[config.mk]
export PLATFORM = asap7
export DESIGN_NAME = sic_alu_lock_arb_flat
export DESIGN_NICKNAME = d
export VERILOG_FILES = /design/src/rtl/sic_alu_lock_arb_if.sv /design/src/rtl/sic_alu_lock_arb.sv /design/src/flat_wrapper.sv
export SDC_FILE = /design/constraint.sdc
export NUM_CORES = 1
export LEC_CHECK = 0
export ABC_AREA = 1
export BUFFER_PORTS_ARGS = -buffer_cell BUFx4_ASAP7_75t_R
export CAP_MARGIN = 20
export CELL_PAD_IN_SITES_DETAIL_PLACEMENT = 0
export CELL_PAD_IN_SITES_GLOBAL_PLACEMENT = 1
export CORE_UTILIZATION = 27
export CORNER = BC
export CTS_CLUSTER_SIZE = 8
export DETAILED_ROUTE_END_ITERATION = 8
export HOLD_SLACK_MARGIN = 12.0
export PLACE_DENSITY = 0.86
export SYNTH_ARGS = -nofsm -noshare
export SYNTH_HDL_FRONTEND = slang
export SYNTH_SLANG_ARGS = --single-unit
[constraint.sdc]
# times in ps, capacitances in fF
create_clock -name clk -period 640 [get_ports clk]
set_clock_uncertainty 20 [all_clocks]
set_input_delay 32 -clock clk [delete_from_list [all_inputs] [get_ports clk]]
set_output_delay 32 -clock clk [all_outputs]
set_load 5 [all_outputs]
[src/rtl/sic_alu_lock_arb_if.sv]
// Lock-request and shared-ALU bundle between the SIC execute stages
// and the shared-ALU lock arbiter.
interface sic_alu_lock_arb_if #(
  parameter int NUM_SICS = 4,
  parameter int ID_WIDTH = 8
);
  localparam int OW = (NUM_SICS > 1) ? $clog2(NUM_SICS) : 1;

  logic [NUM_SICS-1:0]          sic_req;
  logic [NUM_SICS*ID_WIDTH-1:0] sic_req_issue_id;
  logic [NUM_SICS-1:0]          sic_release;
  logic [NUM_SICS*6-1:0]        sic_alu_op;
  logic [NUM_SICS*32-1:0]       sic_alu_a;
  logic [NUM_SICS*32-1:0]       sic_alu_b;
  logic [NUM_SICS-1:0]          sic_grant;
  logic [5:0]                   alu_op;
  logic [31:0]                  alu_a;
  logic [31:0]                  alu_b;
  logic                         lock_busy;
  logic [OW-1:0]                lock_owner;
  logic                         protocol_err;

  modport master (
    output sic_req, sic_req_issue_id, sic_release,
    output sic_alu_op, sic_alu_a, sic_alu_b,
    input  sic_grant, alu_op, alu_a, alu_b,
    input  lock_busy, lock_owner, protocol_err
  );

  modport slave (
    input  sic_req, sic_req_issue_id, sic_release,
    input  sic_alu_op, sic_alu_a, sic_alu_b,
    output sic_grant, alu_op, alu_a, alu_b,
    output lock_busy, lock_owner, protocol_err
  );
endinterface

[src/rtl/sic_alu_lock_arb.sv]
// Shared-ALU lock arbiter: oldest-issue-ID grant, hold until release,
// idle-hold timeout and owner operand mux onto the shared ALU.
module sic_alu_lock_arb #(
  parameter int NUM_SICS = 4,
  parameter int ID_WIDTH = 8,
  parameter int TIMEOUT  = 64
) (
  input logic clk,
  input logic rst,
  sic_alu_lock_arb_if.slave bus
);
  localparam int OW = (NUM_SICS > 1) ? $clog2(NUM_SICS) : 1;
  localparam int CW = (TIMEOUT > 2) ? $clog2(TIMEOUT) : 1;
  localparam logic [CW-1:0] CMAX = CW'(TIMEOUT - 1);

  typedef enum logic {S_FREE, S_BUSY} state_t;

  state_t               state_q, state_d;
  logic [OW-1:0]        owner_q, owner_d;
  logic [CW-1:0]        cnt_q, cnt_d;
  logic                 err_q, err_d;

  logic [NUM_SICS-1:0]  own_oh;
  logic [NUM_SICS-1:0]  cand;
  logic [OW-1:0]        win;
  logic                 win_vld;
  logic [ID_WIDTH-1:0]  win_id;
  logic [ID_WIDTH-1:0]  cur_id;
  logic [ID_WIDTH-1:0]  diff;
  logic                 busy;
  logic                 own_req;
  logic                 own_rel;
  logic                 tmo;
  logic                 free_now;
  logic                 bad_rel;

  logic [5:0]           op_mux;
  logic [31:0]          a_mux;
  logic [31:0]          b_mux;

  assign busy = (state_q == S_BUSY);

  always_comb begin
    own_oh = '0;
    for (int i = 0; i < NUM_SICS; i++)
      own_oh[i] = busy && (owner_q == OW'(i));
  end

  assign own_req  = |(bus.sic_req & own_oh);
  assign own_rel  = |(bus.sic_release & own_oh);
  assign bad_rel  = |(bus.sic_release & ~own_oh);
  assign tmo      = busy && !own_req && !own_rel
                    && (cnt_q == CMAX);
  assign free_now = busy && (own_rel || tmo);

  // The current owner never competes: it either keeps the lock
  // or is the one giving it up this cycle.
  assign cand = bus.sic_req & ~own_oh;

  // Strictly-older replaces the best so far, so ties keep the lower index.
  always_comb begin
    win     = '0;
    win_vld = 1'b0;
    win_id  = '0;
    cur_id  = '0;
    diff    = '0;
    for (int i = 0; i < NUM_SICS; i++) begin
      cur_id = bus.sic_req_issue_id[i*ID_WIDTH +: ID_WIDTH];
      diff   = cur_id - win_id;
      if (cand[i] && (!win_vld || diff[ID_WIDTH-1])) begin
        win     = OW'(i);
        win_vld = 1'b1;
        win_id  = cur_id;
      end
    end
  end

  always_ff @(posedge clk) begin
    if (rst) begin
      state_q <= S_FREE;
      owner_q <= '0;
      cnt_q   <= '0;
      err_q   <= 1'b0;
    end else begin
      state_q <= state_d;
      owner_q <= owner_d;
      cnt_q   <= cnt_d;
      err_q   <= err_d;
    end
  end

  always_comb begin
    state_d = state_q;
    owner_d = owner_q;
    cnt_d   = cnt_q;
    err_d   = err_q | bad_rel | tmo;
    unique case (state_q)
      S_FREE: begin
        if (win_vld) begin
          state_d = S_BUSY;
          owner_d = win;
          cnt_d   = '0;
        end
      end
      S_BUSY: begin
        if (free_now) begin
          cnt_d = '0;
          if (win_vld) owner_d = win;
          else         state_d = S_FREE;
        end else if (own_req) begin
          cnt_d = '0;
        end else if (cnt_q != CMAX) begin
          cnt_d = cnt_q + CW'(1);
        end
      end
      default: state_d = S_FREE;
    endcase
  end

  always_comb begin
    op_mux = '0;
    a_mux  = '0;
    b_mux  = '0;
    for (int i = 0; i < NUM_SICS; i++) begin
      if (own_oh[i]) begin
        op_mux = bus.sic_alu_op[i*6 +: 6];
        a_mux  = bus.sic_alu_a[i*32 +: 32];
        b_mux  = bus.sic_alu_b[i*32 +: 32];
      end
    end
  end

  assign bus.sic_grant    = bus.sic_req & own_oh;
  assign bus.alu_op       = op_mux;
  assign bus.alu_a        = a_mux;
  assign bus.alu_b        = b_mux;
  assign bus.lock_busy    = busy;
  assign bus.lock_owner   = owner_q;
  assign bus.protocol_err = err_q;
endmodule

[src/flat_wrapper.sv]
// flat-port wrapper written by rule: the top's interface ports become plain ports
module sic_alu_lock_arb_flat 
#(
  parameter int NUM_SICS = 4,
  parameter int ID_WIDTH = 8,
  parameter int TIMEOUT  = 64
)
  (clk, rst, bus_sic_req, bus_sic_req_issue_id, bus_sic_release, bus_sic_alu_op, bus_sic_alu_a, bus_sic_alu_b, bus_sic_grant, bus_alu_op, bus_alu_a, bus_alu_b, bus_lock_busy, bus_lock_owner, bus_protocol_err);
  sic_alu_lock_arb_if #(.NUM_SICS(NUM_SICS), .ID_WIDTH(ID_WIDTH)) bus_i ();
  input logic clk;
  input logic rst;
  input wire logic [$bits(bus_i.sic_req)-1:0] bus_sic_req;
  input wire logic [$bits(bus_i.sic_req_issue_id)-1:0] bus_sic_req_issue_id;
  input wire logic [$bits(bus_i.sic_release)-1:0] bus_sic_release;
  input wire logic [$bits(bus_i.sic_alu_op)-1:0] bus_sic_alu_op;
  input wire logic [$bits(bus_i.sic_alu_a)-1:0] bus_sic_alu_a;
  input wire logic [$bits(bus_i.sic_alu_b)-1:0] bus_sic_alu_b;
  output wire logic [$bits(bus_i.sic_grant)-1:0] bus_sic_grant;
  output wire logic [$bits(bus_i.alu_op)-1:0] bus_alu_op;
  output wire logic [$bits(bus_i.alu_a)-1:0] bus_alu_a;
  output wire logic [$bits(bus_i.alu_b)-1:0] bus_alu_b;
  output wire logic [$bits(bus_i.lock_busy)-1:0] bus_lock_busy;
  output wire logic [$bits(bus_i.lock_owner)-1:0] bus_lock_owner;
  output wire logic [$bits(bus_i.protocol_err)-1:0] bus_protocol_err;
  assign bus_i.sic_req = bus_sic_req;
  assign bus_i.sic_req_issue_id = bus_sic_req_issue_id;
  assign bus_i.sic_release = bus_sic_release;
  assign bus_i.sic_alu_op = bus_sic_alu_op;
  assign bus_i.sic_alu_a = bus_sic_alu_a;
  assign bus_i.sic_alu_b = bus_sic_alu_b;
  assign bus_sic_grant = bus_i.sic_grant;
  assign bus_alu_op = bus_i.alu_op;
  assign bus_alu_a = bus_i.alu_a;
  assign bus_alu_b = bus_i.alu_b;
  assign bus_lock_busy = bus_i.lock_busy;
  assign bus_lock_owner = bus_i.lock_owner;
  assign bus_protocol_err = bus_i.protocol_err;
  sic_alu_lock_arb #(.NUM_SICS(NUM_SICS), .ID_WIDTH(ID_WIDTH), .TIMEOUT(TIMEOUT)) u_core (.clk(clk), .rst(rst), .bus(bus_i));
endmodule
---- Word level (Yosys, flattened, before mapping) ----
Cells that the tools add are included.
word-level totals
  flip-flop bits (word level) ............. 10
  input port bits ......................... 322
  output and inout bits ................... 78
  logic and storage cells ................. 82
cells by class
  add/sub/neg operators ................... 4
  equality and inequality tests ........... 8
  mux-type cells .......................... 33
  bitwise logic cells ..................... 8
  reduce and logical (&&, ||, !) cells .... 25
operators by type and width
  operator             count
  $mux 32              8
  $mux 6               8
  $mux 8               3
  $sub 8x8->8          3
  $and 4x4->4          4
  $pmux 6 s2           1
  $reduce_or 4->1      3
  $logic_and 1x1->1    11
  $mux 2               4
  $mux 1               7
  $add 6x1->6 const B  1
  $eq 6x6->1 const B   1
  $ne 6x6->1 const B   1
  $logic_not 1->1      5
  $eq 2x2->1 const B   2
  $logic_or 1x1->1     4
  $ne 4x4->1 const B   1
  $not 4->4            1
  $pmux 2 s2           1
  $eq 2x1->1 const B   1
  $logic_not 2->1      1
  $ne 2x1->1 const B   1
  $ne 2x2->1 const B   1
  $or 1x1->1           2
  3 further kinds      3

---- Depth between registers and ports, before layout ----
Gate-level depths: netlist (run 1).
  depth in word-level cells ............... 20
  mapped depth ............................ 32
  mapped depth without buffers ............ 29

---- Worst setup path before layout (run 1) ----
OpenSTA, ideal clock, no wires.
  path kind ............................... flip-flop to flip-flop
  start point ............................. reg u_core.owner_q[0], in the netlist u_core.bus.lock_owner[0]
  end point ............................... reg u_core.owner_q[1], in the netlist u_core.bus.lock_owner[1]
  setup time .............................. 15.0 ps
  arrival ................................. 479.0 ps
  data required time ...................... 605.0 ps
  path slack .............................. 126.0 ps
  stages on the path, launching flop included .. 31
  path buffers ............................ 1
  clock period less this slack ............ 514.0 ps
  cells stage by stage .................... DFFHQNx1 INVx4 NOR2x2 AOI21x1 NAND2x1 OAI21x1 NOR2x2 AOI21x1 OAI21x1 AOI21x1 AOI21x1 BUFx6f NAND2x2 AOI21x1 NOR2x2 NOR2x2 AOI21x1 OAI21x1 INVx1 NAND2x1 AOI21x1 NAND2x1 AOI21x1 NOR2x1 NAND3x1 NOR2x1 NOR2x1 AOI21x1 AOI21x1 INVx1 AOI21x1
between the ends
  cells in the longest elaborated chain, start to end .. 20
  elaborated cells on any way between the ends .. 46
  classes of those cells .................. add/sub (3); eq/ne (4); mux (12); bitwise (4); reduce/logical (23)
ends and longest elaborated chain
  what                                                   line                                             source
  start, declared                                        sic_alu_lock_arb.sv:19                           logic [OW-1:0] owner_q, owner_d;
  start signal, assigned                                 sic_alu_lock_arb.sv:86                           owner_q <= owner_d;
  $logic_not 2->1                                        sic_alu_lock_arb.sv:46                           own_oh[i] = busy && (owner_q == OW'(i));
  $logic_and 1x1->1                                      sic_alu_lock_arb.sv:46
  $not 4->4                                              sic_alu_lock_arb.sv:58                           assign cand = bus.sic_req & ~own_oh;
  $and 4x4->4                                            sic_alu_lock_arb.sv:58
  $mux 8 / $mux 1 (equally long branches)                sic_alu_lock_arb.sv:70                           if (cand[i] && (!win_vld || diff[ID_WIDTH-1])) begin
  $sub 8x8->8 / $logic_not 1->1 (equally long branches)  sic_alu_lock_arb.sv:69, sic_alu_lock_arb.sv:70
  $logic_or 1x1->1                                       sic_alu_lock_arb.sv:70
  $logic_and 1x1->1                                      sic_alu_lock_arb.sv:70
  [4 not listed]                                         n/a
  $mux 8 / $mux 1 (equally long branches)                sic_alu_lock_arb.sv:70
  $sub 8x8->8 / $logic_not 1->1 (equally long branches)  sic_alu_lock_arb.sv:69, sic_alu_lock_arb.sv:70
  $logic_or 1x1->1                                       sic_alu_lock_arb.sv:70
  $logic_and 1x1->1                                      sic_alu_lock_arb.sv:70
  $mux 2 / $mux 1 (equally long branches)                sic_alu_lock_arb.sv:70
  $mux 2                                                 sic_alu_lock_arb.sv:99, sic_alu_lock_arb.sv:108
  $mux 2                                                 sic_alu_lock_arb.sv:106                          if (free_now) begin
  $pmux 2 s2                                             sic_alu_lock_arb.sv:97                           unique case (state_q)
Several ways; a longest one is shown, not always the timed one. The select of a mux whose other input is x is not followed.
A chain may end at the register's enable or synchronous reset.

---- Final worst setup path (run 1) ----
Same ends and word-level chain as after synthesis.

==> results of run 1 <==
==> kinds of logic after synthesis <==
family | Yosys count | share of synthesized area
AOI/OAI and AO/OA | 235 | 0.529
xor gates and xnor gates | 9 | 0.0260
adders and majority gates | 4 | 0.00945
buffers and inverters | 124 | 0.129
DFF | 10 | 0.0525
and+or+nand+nor | 146 | 0.254
==> sequential cells by signal (all words and copies together), names as in the netlist <==
| register | flops |
|---|---|
| u_core.bus.lock_owner | 2 |
| u_core.cnt_q | 6 |
| u_core.bus.lock_busy | 1 |
| u_core.bus.protocol_err | 1 |
==> cell type report <==
type / instances / area, µm² / share of cell area
clock buffers: 4 / 0.423 / 0.00435
repair buffers: 410 / 41.7 / 0.429
multi-input cells: 394 / 45.5 / 0.468
inverters: 81 / 3.60 / 0.0371
flip-flops and latches: 10 / 2.92 / 0.0300
well taps: 104 / 3.03 / 0.0312
==> worst register-to-register path: cells and delay by family, from the launching register on <==
family	cells	stage delay (ps)
AOI/OAI and AO/OA	13	215
and+or+nand+nor	13	180
buffers and inverters	5	92
DFF	1	53
==> worst paths after layout <==
check	from	to	slack (ps)	cells after the start
worst min-delay path	rst	u_core.bus.lock_owner[1]$_SDFFE_PP0P_	21	5
worst max register to register	u_core.bus.lock_owner[0]$_SDFFE_PP0P_	u_core.bus.lock_owner[1]$_SDFFE_PP0P_	73	31
worst max-delay path	u_core.bus.lock_owner[0]$_SDFFE_PP0P_	u_core.bus.lock_owner[1]$_SDFFE_PP0P_	73	31
worst min register to register	u_core.cnt_q[3]$_SDFFE_PP0P_	u_core.cnt_q[3]$_SDFFE_PP0P_	26	2
==> stage by stage <==
stage / utilization / hold WS [ps]
6_report: 0.483 / 21.2
5_1_grt: 0.483 / 21.4
4_1_cts: 0.483 / 21.2
3_5_place_dp: 0.480 / 25.5
3_3_place_gp: 0.479 / 25.4
2_1_floorplan: - / 24.1
==> synth_stat cells, types with 2 or more instances <==
cell type,number
AND2x2,12
AND3x1,9
AO21x1,7
AO221x1,70
AO32x1,71
AOI21x1,50
AOI22x1,2
BUFx2,38
BUFx6f,3
DFFHQNx1,10
INVx1,79
MAJx2,4
NAND2x1,58
NAND2x2,4
NAND3x1,7
NOR2x1,44
NOR2x2,6
NOR3x1,3
OA21x2,2
OAI21x1,32
XOR2x2,8
==> power by group through the flow <==
stage,Sequential (W),Combinational [W],Clock [W]
2_1_floorplan,0.0000291,0.000273,0
3_3_place_gp,0.0000298,0.000429,0
3_5_place_dp,0.0000298,0.000430,0
4_1_cts,0.0000291,0.000431,0.0000240
5_1_grt,0.0000292,0.000444,0.0000251
6_report,0.0000291,0.000430,0.0000237
==> layer usage <==
| layer | track usage | routed length [µm] | vias to the layer above |
|---|---|---|---|
| M1 | - | - | 2751 |
| M2 | 0.220 | 813 | 3592 |
| M3 | 0.206 | 1120 | 656 |
| M4 | 0.0491 | 379 | 248 |
| M5 | 0.0765 | 335 | 4 |
| M6 | 0 | 0 | 2 |
| M7 | 0.00194 | 5 | - |
==> results.tsv, run 1 <==
metric	value	unit
DR vias	7253	
wire per inst	2.64	µm
Hold/Removal Path Class	input port to flop	
CTS tree	built	
CORE AREA	201	µm²
CP startpoint kind	flop	
Clk pwr share	0.049	
Inst Count DP	995	
Post-CTS Setup Repair Bufs	0	
Syn Std Cell Area	55.5	µm²
filler cell count in the final layout	1053	
crit-path max FO	10	
vias in the first global route	6815	
Cells after Synth	528	
I/O pin cnt	400	
max cap viols	0	
Initial Utilization	0.276	
Req. time, crit path	648	ps
Chip Height	16.3	µm
CTS resizes	0	
most frequent cells in the layout	BUFx4, INVx1, AO32x1	
synth-to-layout area growth	74.9	%
Yosys cell types	30	
clk slew on worst S/H paths	12	ps
Max Freq	1760	MHz
leading cell type in the layout, fill and taps excluded	BUFx4	
Final Slew Violations	0	
TritonRoute pass-1 iters	4	
Avg Cell Area, Syn	0.105	µm²
status	finished, final reports clean	
Clock Sinks	10	
worst path bufs/invs	5	
critical path class	flop to flop	
global-route wire length before repair	3.79	mm
worst skew pair latency	35	ps
pin count of the biggest net entering global routing	73	
CP dominant cell by count	AOI21x1	
crit end category	flop	
net switching power	0.000236	W
share of Yosys cell area claimed by the top area cell type	0.184	
Post-synth top flop	DFFHQNx1	
crit path DAT	575	ps
Routed Antenna Nets	0	
CTS H-tree lvls	1	
fin crit period	567	ps
Ant. Diodes	0	
buffers added on ports	399	
Detail Placement HPWL	2.23	mm
Comb power frac	0.891	
DP Area	96.4	µm²
yosys warns	1	
Hold Fails Final Rpt	0	
global-route usage over all layers	0.112	
Sw Share	0.490	
share of cells above drive strength 1	0.504	
final setup margin	72.8	ps
clk buf depth	2	
pin slew with the least headroom to its limit	188	ps
Yosys reg bits	10	
syn nets	850	
sequential cell area fraction in the yosys report	0.0525	
Final Wtd Congestion	0.636	
DRC Markers	0	
Vias/cell	7.23	
worst slack, placed	69.8	ps
total power	0.000482	W
final WL	2.65	mm
Placement Rows	52	
Peak VDD IR	1140	µV
initial DRC count	297	
total CTS buffers	3	
Pleak	61.1	nW
number of nets in the layout	1222	
asr flop ratio synth	0	
Post-CTS Hold Buffers	4	
CP delay by family, top	compound AO/OA/AOI/OAI gates	
# setup viols final	0	
total grt overflow	0	
Final Cell Area	97.1	µm²
Fin Setup TNS	0	ps
worst rel slew slack	0.411	
DIE WIDTH	16.3	µm
CP max stage delay	53	ps
Slowest-stage cell, CP	DFFHQNx1	
part of the cycle the worst path needs	0.886	
power per cell area	4970	nW/µm²
Synth area leader	AO221x1	
main area contributors after synthesis	AO221x1, AO32x1, AOI21x1	
RSZ-0062 raised after global routing	false	
Non-Filler Instances	1003	
Seq pwr share	0.060	
die area	267	µm²
Internal	0.000246	W
root buf cell	BUFx4	
(Power assumes the default switching activity.)
==> run 2: changes to the inputs <==
- SETUP_SLACK_MARGIN: not set -> 20.0
- clock period: 640 -> 595 ps (I/O delays scaled with it)
==> results.tsv, run 2 (synthesized netlist as in run 1, its figures left out) <==
metric	value	unit	change
vias in the first global route	7011		+2.9%
CP max stage delay	40	ps	-12 ps
Inst Count DP	998		+0.30%
part of the cycle the worst path needs	0.914		+0.0274
global-route wire length before repair	3.84	mm	+1.3%
crit end category	flop		
pin slew with the least headroom to its limit	217	ps	+29.0 ps
Vias/cell	7.35		+1.6%
total grt overflow	0		unchanged
power per cell area	5360	nW/µm²	+7.8%
I/O pin cnt	400		unchanged
DIE WIDTH	16.3	µm	unchanged
total CTS buffers	3		unchanged
clk buf depth	2		unchanged
Routed Antenna Nets	0		unchanged
reg2reg setup slack	51	ps	-21 ps
Initial Utilization	0.276		unchanged
RSZ-0062 raised after global routing	false		
worst slack, placed	47.4	ps	-22.4 ps
Final Slew Violations	0		unchanged
leading cell type in the layout, fill and taps excluded	BUFx4		
TritonRoute pass-1 iters	4		unchanged
Hold Fails Final Rpt	0		unchanged
final setup margin	51.3	ps	-21.4 ps
status	finished, final reports clean		
Ant. Diodes	0		unchanged
crit path DAT	552	ps	-24 ps
Max Freq	1840	MHz	+4.3%
most frequent cells in the layout	BUFx4, INVx1, AO32x1		
DRC Markers	0		unchanged
wire per inst	2.65	µm	+0.10%
Largest register FFs	6		unchanged
global-route usage over all layers	0.113		+0.00133
fin crit period	544	ps	-23.6 ps
Clock Sinks	10		unchanged
worst rel slew slack	0.321		-0.0906
pin count of the biggest net entering global routing	73		unchanged
Fin Setup TNS	0	ps	unchanged
CTS resizes	0		unchanged
final core utilization	0.485		+0.00123
buffers added on ports	399		unchanged
share of cells above drive strength 1	0.505		+0.00110
Peak VDD IR	1270	µV	+11%
Biggest register	u_core.cnt_q		
crit-path max FO	24		+14
max cap viols	0		unchanged
final WL	2.66	mm	+0.30%
die area	267	µm²	unchanged
CTS tree	built		
CORE AREA	201	µm²	unchanged
Pleak	61.4	nW	+0.45%
R2R cell count	27		-13%
# setup viols final	0		unchanged
Req. time, crit path	603	ps	-45 ps
Slowest-stage cell, CP	DFFHQNx1		
CP startpoint kind	flop		
clk slew on worst S/H paths	12	ps	about the same
number of nets in the layout	1224		+0.16%
worst skew pair latency	36	ps	about the same
Hold EP	u_core.cnt_q[4]$_SDFFE_PP0P_		
CP dominant cell by count	AOI21x1		
Chip Height	16.3	µm	unchanged
Hold/Removal Path Class	input port to flop		
root buf cell	BUFx4		
critical path class	flop to flop		
Hold Path Depth	4		-1
initial DRC count	235		-21%
Fin Hold WS	13.1	ps	-8.12 ps
Critical R2R Launch	u_core.bus.lock_owner[1]$_SDFFE_PP0P_		
Worst R2R End	u_core.bus.lock_owner[0]$_SDFFE_PP0P_		
DR vias	7385		+1.8%
Placement Rows	52		unchanged
Worst Min Path Start	rst		
Non-Filler Instances	1005		+0.20%
Detail Placement HPWL	2.22	mm	-0.17%
synth-to-layout area growth	75.3	%	
Final Wtd Congestion	0.630		-1.0%
CTS H-tree lvls	1		unchanged
run 2: changes by cell type in the layout (fill, tap and decap cells not counted), sizes merged:
cell  delta
BUF      +2
run 2: routing by layer:
layer / global-route usage / wire [µm] / up-vias
M5: 0.0848 / 359 / 0
M2: 0.227 / 823 / 3659
M1: - / - / 2755
M3: 0.202 / 1100 / 718
M7: 0 / 0 / -
M6: 0 / 0 / 0
M4: 0.0482 / 380 / 253
run 2: final cells by class:
| cell class | count | area, µm² |
|---|---|---|
| timing repair buffer | 412 | 41.9 |
| sequential | 10 | 2.92 |
| clock buffer | 4 | 0.423 |
| tap | 104 | 3.03 |
| fill | 1075 | 104 |
| multi-input combinational | 394 | 45.5 |
| inverter | 81 | 3.60 |
run 2: worst max path at each step:
| stage | from | end | slack [ps] | depth (start not counted) |
|---|---|---|---|---|
| 2_1_floorplan | u_core.bus.lock_owner[0]$_SDFFE_PP0P_ | u_core.bus.lock_owner[1]$_SDFFE_PP0P_ | 81 | 30 |
| 4_1_cts | u_core.bus.lock_owner[1]$_SDFFE_PP0P_ | u_core.bus.lock_owner[1]$_SDFFE_PP0P_ | 51 | 27 |
| 6_report | u_core.bus.lock_owner[1]$_SDFFE_PP0P_ | u_core.bus.lock_owner[0]$_SDFFE_PP0P_ | 51 | 27 |
| 3_3_place_gp | u_core.bus.lock_owner[1]$_SDFFE_PP0P_ | u_core.bus.lock_owner[0]$_SDFFE_PP0P_ | 41 | 26 |
| 3_5_place_dp | u_core.bus.lock_owner[1]$_SDFFE_PP0P_ | u_core.bus.lock_owner[1]$_SDFFE_PP0P_ | 47 | 27 |
| 5_1_grt | u_core.bus.lock_owner[0]$_SDFFE_PP0P_ | u_core.bus.lock_owner[1]$_SDFFE_PP0P_ | 21 | 31 |
run 2: worst max-delay path: cells and delay by family, from the launching register on:
family / cells / cell delay [ps]
AOI/OAI and AO/OA: 10 / 187
xor gates and xnor gates: 1 / 29
buffers and inverters: 4 / 80
DFF: 1 / 40
and+or+nand+nor: 12 / 168
run 2: stage by stage:
stage / area, µm² / power [W]
finish: 97.4 / 0.000522
global route: 97.4 / 0.000538
CTS: 97.4 / 0.000523
detailed placement: 96.7 / 0.000497
global placement: 96.6 / 0.000496
floorplan: 55.5 / 0.000324
run 2: what timing repair did:
action,4_1_cts,5_1_grt
setup buffers,0,0
endpoints found under the setup margin,0,0
hold endpoints to repair,10,0
hold buffers,3,0
run 2: power breakdown:
group          internal [W]  switching [W]  total (W)
clock             0.0000160     0.00000944  0.0000255
sequential        0.0000284     0.00000161  0.0000300
combinational      0.000222       0.000244   0.000466
==> run 3: changes to the inputs <==
--- a/config.mk
+++ b/config.mk
@@ -9,3 +9,3 @@
 export BUFFER_PORTS_ARGS = -buffer_cell BUFx4_ASAP7_75t_R
-export CAP_MARGIN = 20
+export CAP_MARGIN = 5
 export CELL_PAD_IN_SITES_DETAIL_PLACEMENT = 0
--- a/constraint.sdc
+++ b/constraint.sdc
@@ -5,2 +5,2 @@
 set_output_delay 29.75 -clock clk [all_outputs]
-set_load 5 [all_outputs]
+set_load 1 [all_outputs]
==> results.tsv, run 3 (synthesized netlist as in run 1, its figures left out) <==
metric	value	unit	change
status	finished, final reports clean		
Slowest-stage cell, CP	DFFHQNx1		
Req. time, crit path	603	ps	about the same
sequential cell area	2.92	µm²	unchanged
CTS resizes	0		unchanged
most frequent cells in the layout	BUFx4, INVx1, AO32x1		
crit path DAT	544	ps	-8 ps
Final Cell Area	97.6	µm²	+0.27%
grt M2 use	0.225		-0.00190
M4 GRT Util	0.0479		-0.000296
clk buf depth	2		unchanged
global-route wire length before repair	3.78	mm	-1.6%
worst rel slew slack	0.288		-0.0325
number of nets in the layout	1227		+0.25%
Clk pwr share	0.056		+0.007
Hold Fails Final Rpt	0		unchanged
Hold Path Depth	4		unchanged
net switching power	0.000192	W	-24%
Max Freq	1870	MHz	+1.6%
Detail Placement HPWL	2.23	mm	+0.27%
Hold/Removal Path Class	input port to flop		
Final Wtd Congestion	0.628		-0.30%
Routed Antenna Nets	0		unchanged
Biggest register	u_core.cnt_q		
leading cell type in the layout, fill and taps excluded	BUFx4		
I/O pin cnt	400		unchanged
total CTS buffers	3		unchanged
Largest register FFs	6		unchanged
RSZ-0062 raised after global routing	false		
CP startpoint kind	flop		
Sw Share	0.419		-0.0695
Fin Setup TNS	0	ps	unchanged
clk slew on worst S/H paths	12	ps	about the same
grt peak-use layer	M2		
Seq pwr share	0.065		+0.007
Non-Filler Instances	1008		+0.30%
Internal	0.000267	W	about the same
total power	0.000459	W	-12%
Critical R2R Launch	u_core.bus.lock_owner[0]$_SDFFE_PP0P_		
pin slew with the least headroom to its limit	228	ps	+10.4 ps
Inst Count DP	997		-0.10%
share of cells above drive strength 1	0.507		+0.00164
grt M3 use	0.207		+0.00591
root buf cell	BUFx4		
DP Area	96.6	µm²	-0.15%
Comb power frac	0.879		-0.015
Crit. Startpoint	u_core.bus.lock_owner[0]$_SDFFE_PP0P_		
crit-path max FO	9		-63%
critical path class	flop to flop		
Ant. Diodes	0		unchanged
fin crit period	535	ps	-8.30 ps
CP max stage delay	39	ps	about the same
worst skew pair latency	36	ps	about the same
DIE WIDTH	16.3	µm	unchanged
Pleak	61.6	nW	+0.31%
Clock Sinks	10		unchanged
part of the cycle the worst path needs	0.900		-0.0139
# setup viols final	0		unchanged
max cap viols	0		unchanged
initial DRC count	291		+24%
CTS tree	built		
Peak VDD IR	1650	µV	+30%
Initial Utilization	0.276		unchanged
Placement Rows	52		unchanged
synth-to-layout area growth	75.8	%	
CP dominant cell by count	AOI21x1		
pin count of the biggest net entering global routing	73		unchanged
crit end category	flop		
area of the multi-input gates	45.5	µm²	unchanged
Fin Hold WS	13.0	ps	-0.0816 ps
total grt overflow	0		unchanged
Chip Height	16.3	µm	unchanged
Final Slew Violations	0		unchanged
TritonRoute pass-1 iters	4		unchanged
global-route usage over all layers	0.112		-0.000889
DR vias	7289		-1.3%
final WL	2.66	mm	+0.19%
vias in the first global route	6683		-4.7%
CORE AREA	201	µm²	unchanged
buffers added on ports	399		unchanged
die area	267	µm²	unchanged
R2R cell count	30		+11%
CTS H-tree lvls	1		unchanged
wire per inst	2.64	µm	-0.11%
power per cell area	4700	nW/µm²	-12%
Worst Min Path Start	rst		
Vias/cell	7.23		-1.6%
filler cell count in the final layout	1079		+0.37%
DRC Markers	0		unchanged
==> run 3: cell types whose count changed in the layout (fill, tap and decap cells not counted), sizes merged <==
cell,previous run,this run
BUF,416,419
==> run 3: worst paths after layout <==
kind,to,slack [ps]
max,u_core.bus.lock_owner[0]$_SDFFE_PP0P_,60
min reg2reg,u_core.cnt_q[3]$_SDFFE_PP0P_,26
min,u_core.cnt_q[0]$_SDFFE_PP0P_,13
max reg2reg,u_core.bus.lock_owner[0]$_SDFFE_PP0P_,60
==> run 3: worst max-delay path: cells and delay by family, from the launching register on <==
family | cells | cell delay [ps]
compound gates | 14 | 249
flops | 1 | 39
simple gates | 12 | 149
buf+inv | 4 | 58
==> run 3: stage by stage <==
step            util  worst slack (ps)
6_report       0.486              59.6
5_1_grt        0.486              32.8
4_1_cts        0.484              38.5
3_5_place_dp   0.481              34.5
3_3_place_gp   0.481              41.0
2_1_floorplan      -              86.7
==> run 3: repair_timing <==
item / CTS / global route
setup buffers: 0 / 4
hold endpoints to repair: 10 / 0
setup endpoints to repair: 0 / 2
hold buffers: 3 / 0
==> run 3: area by class of cell <==
class / count / share of cell area
repair buffers: 415 / 0.432
clock buffers: 4 / 0.00433
inverters: 81 / 0.0369
multi-input cells: 394 / 0.466
flip-flops and latches: 10 / 0.0299
well taps: 104 / 0.0311
==> run 3: power groups by stage <==
| stage | clock network (W) | registers [W] | logic [W] |
|---|---|---|---|
| 6_report | 0.0000257 | 0.0000300 | 0.000403 |
| 3_5_place_dp | 0 | 0.0000308 | 0.000401 |
| 5_1_grt | 0.0000268 | 0.0000302 | 0.000419 |
| 3_3_place_gp | 0 | 0.0000308 | 0.000401 |
| 4_1_cts | 0.0000259 | 0.0000300 | 0.000402 |
| 2_1_floorplan | 0 | 0.0000313 | 0.000230 |
==> run 3: per-layer routing <==
metal	wire length (µm)	share of wire
M5	322	0.12
M4	379	0.14
M2	836	0.31
M7	0	0
M3	1130	0.42
M6	0	0
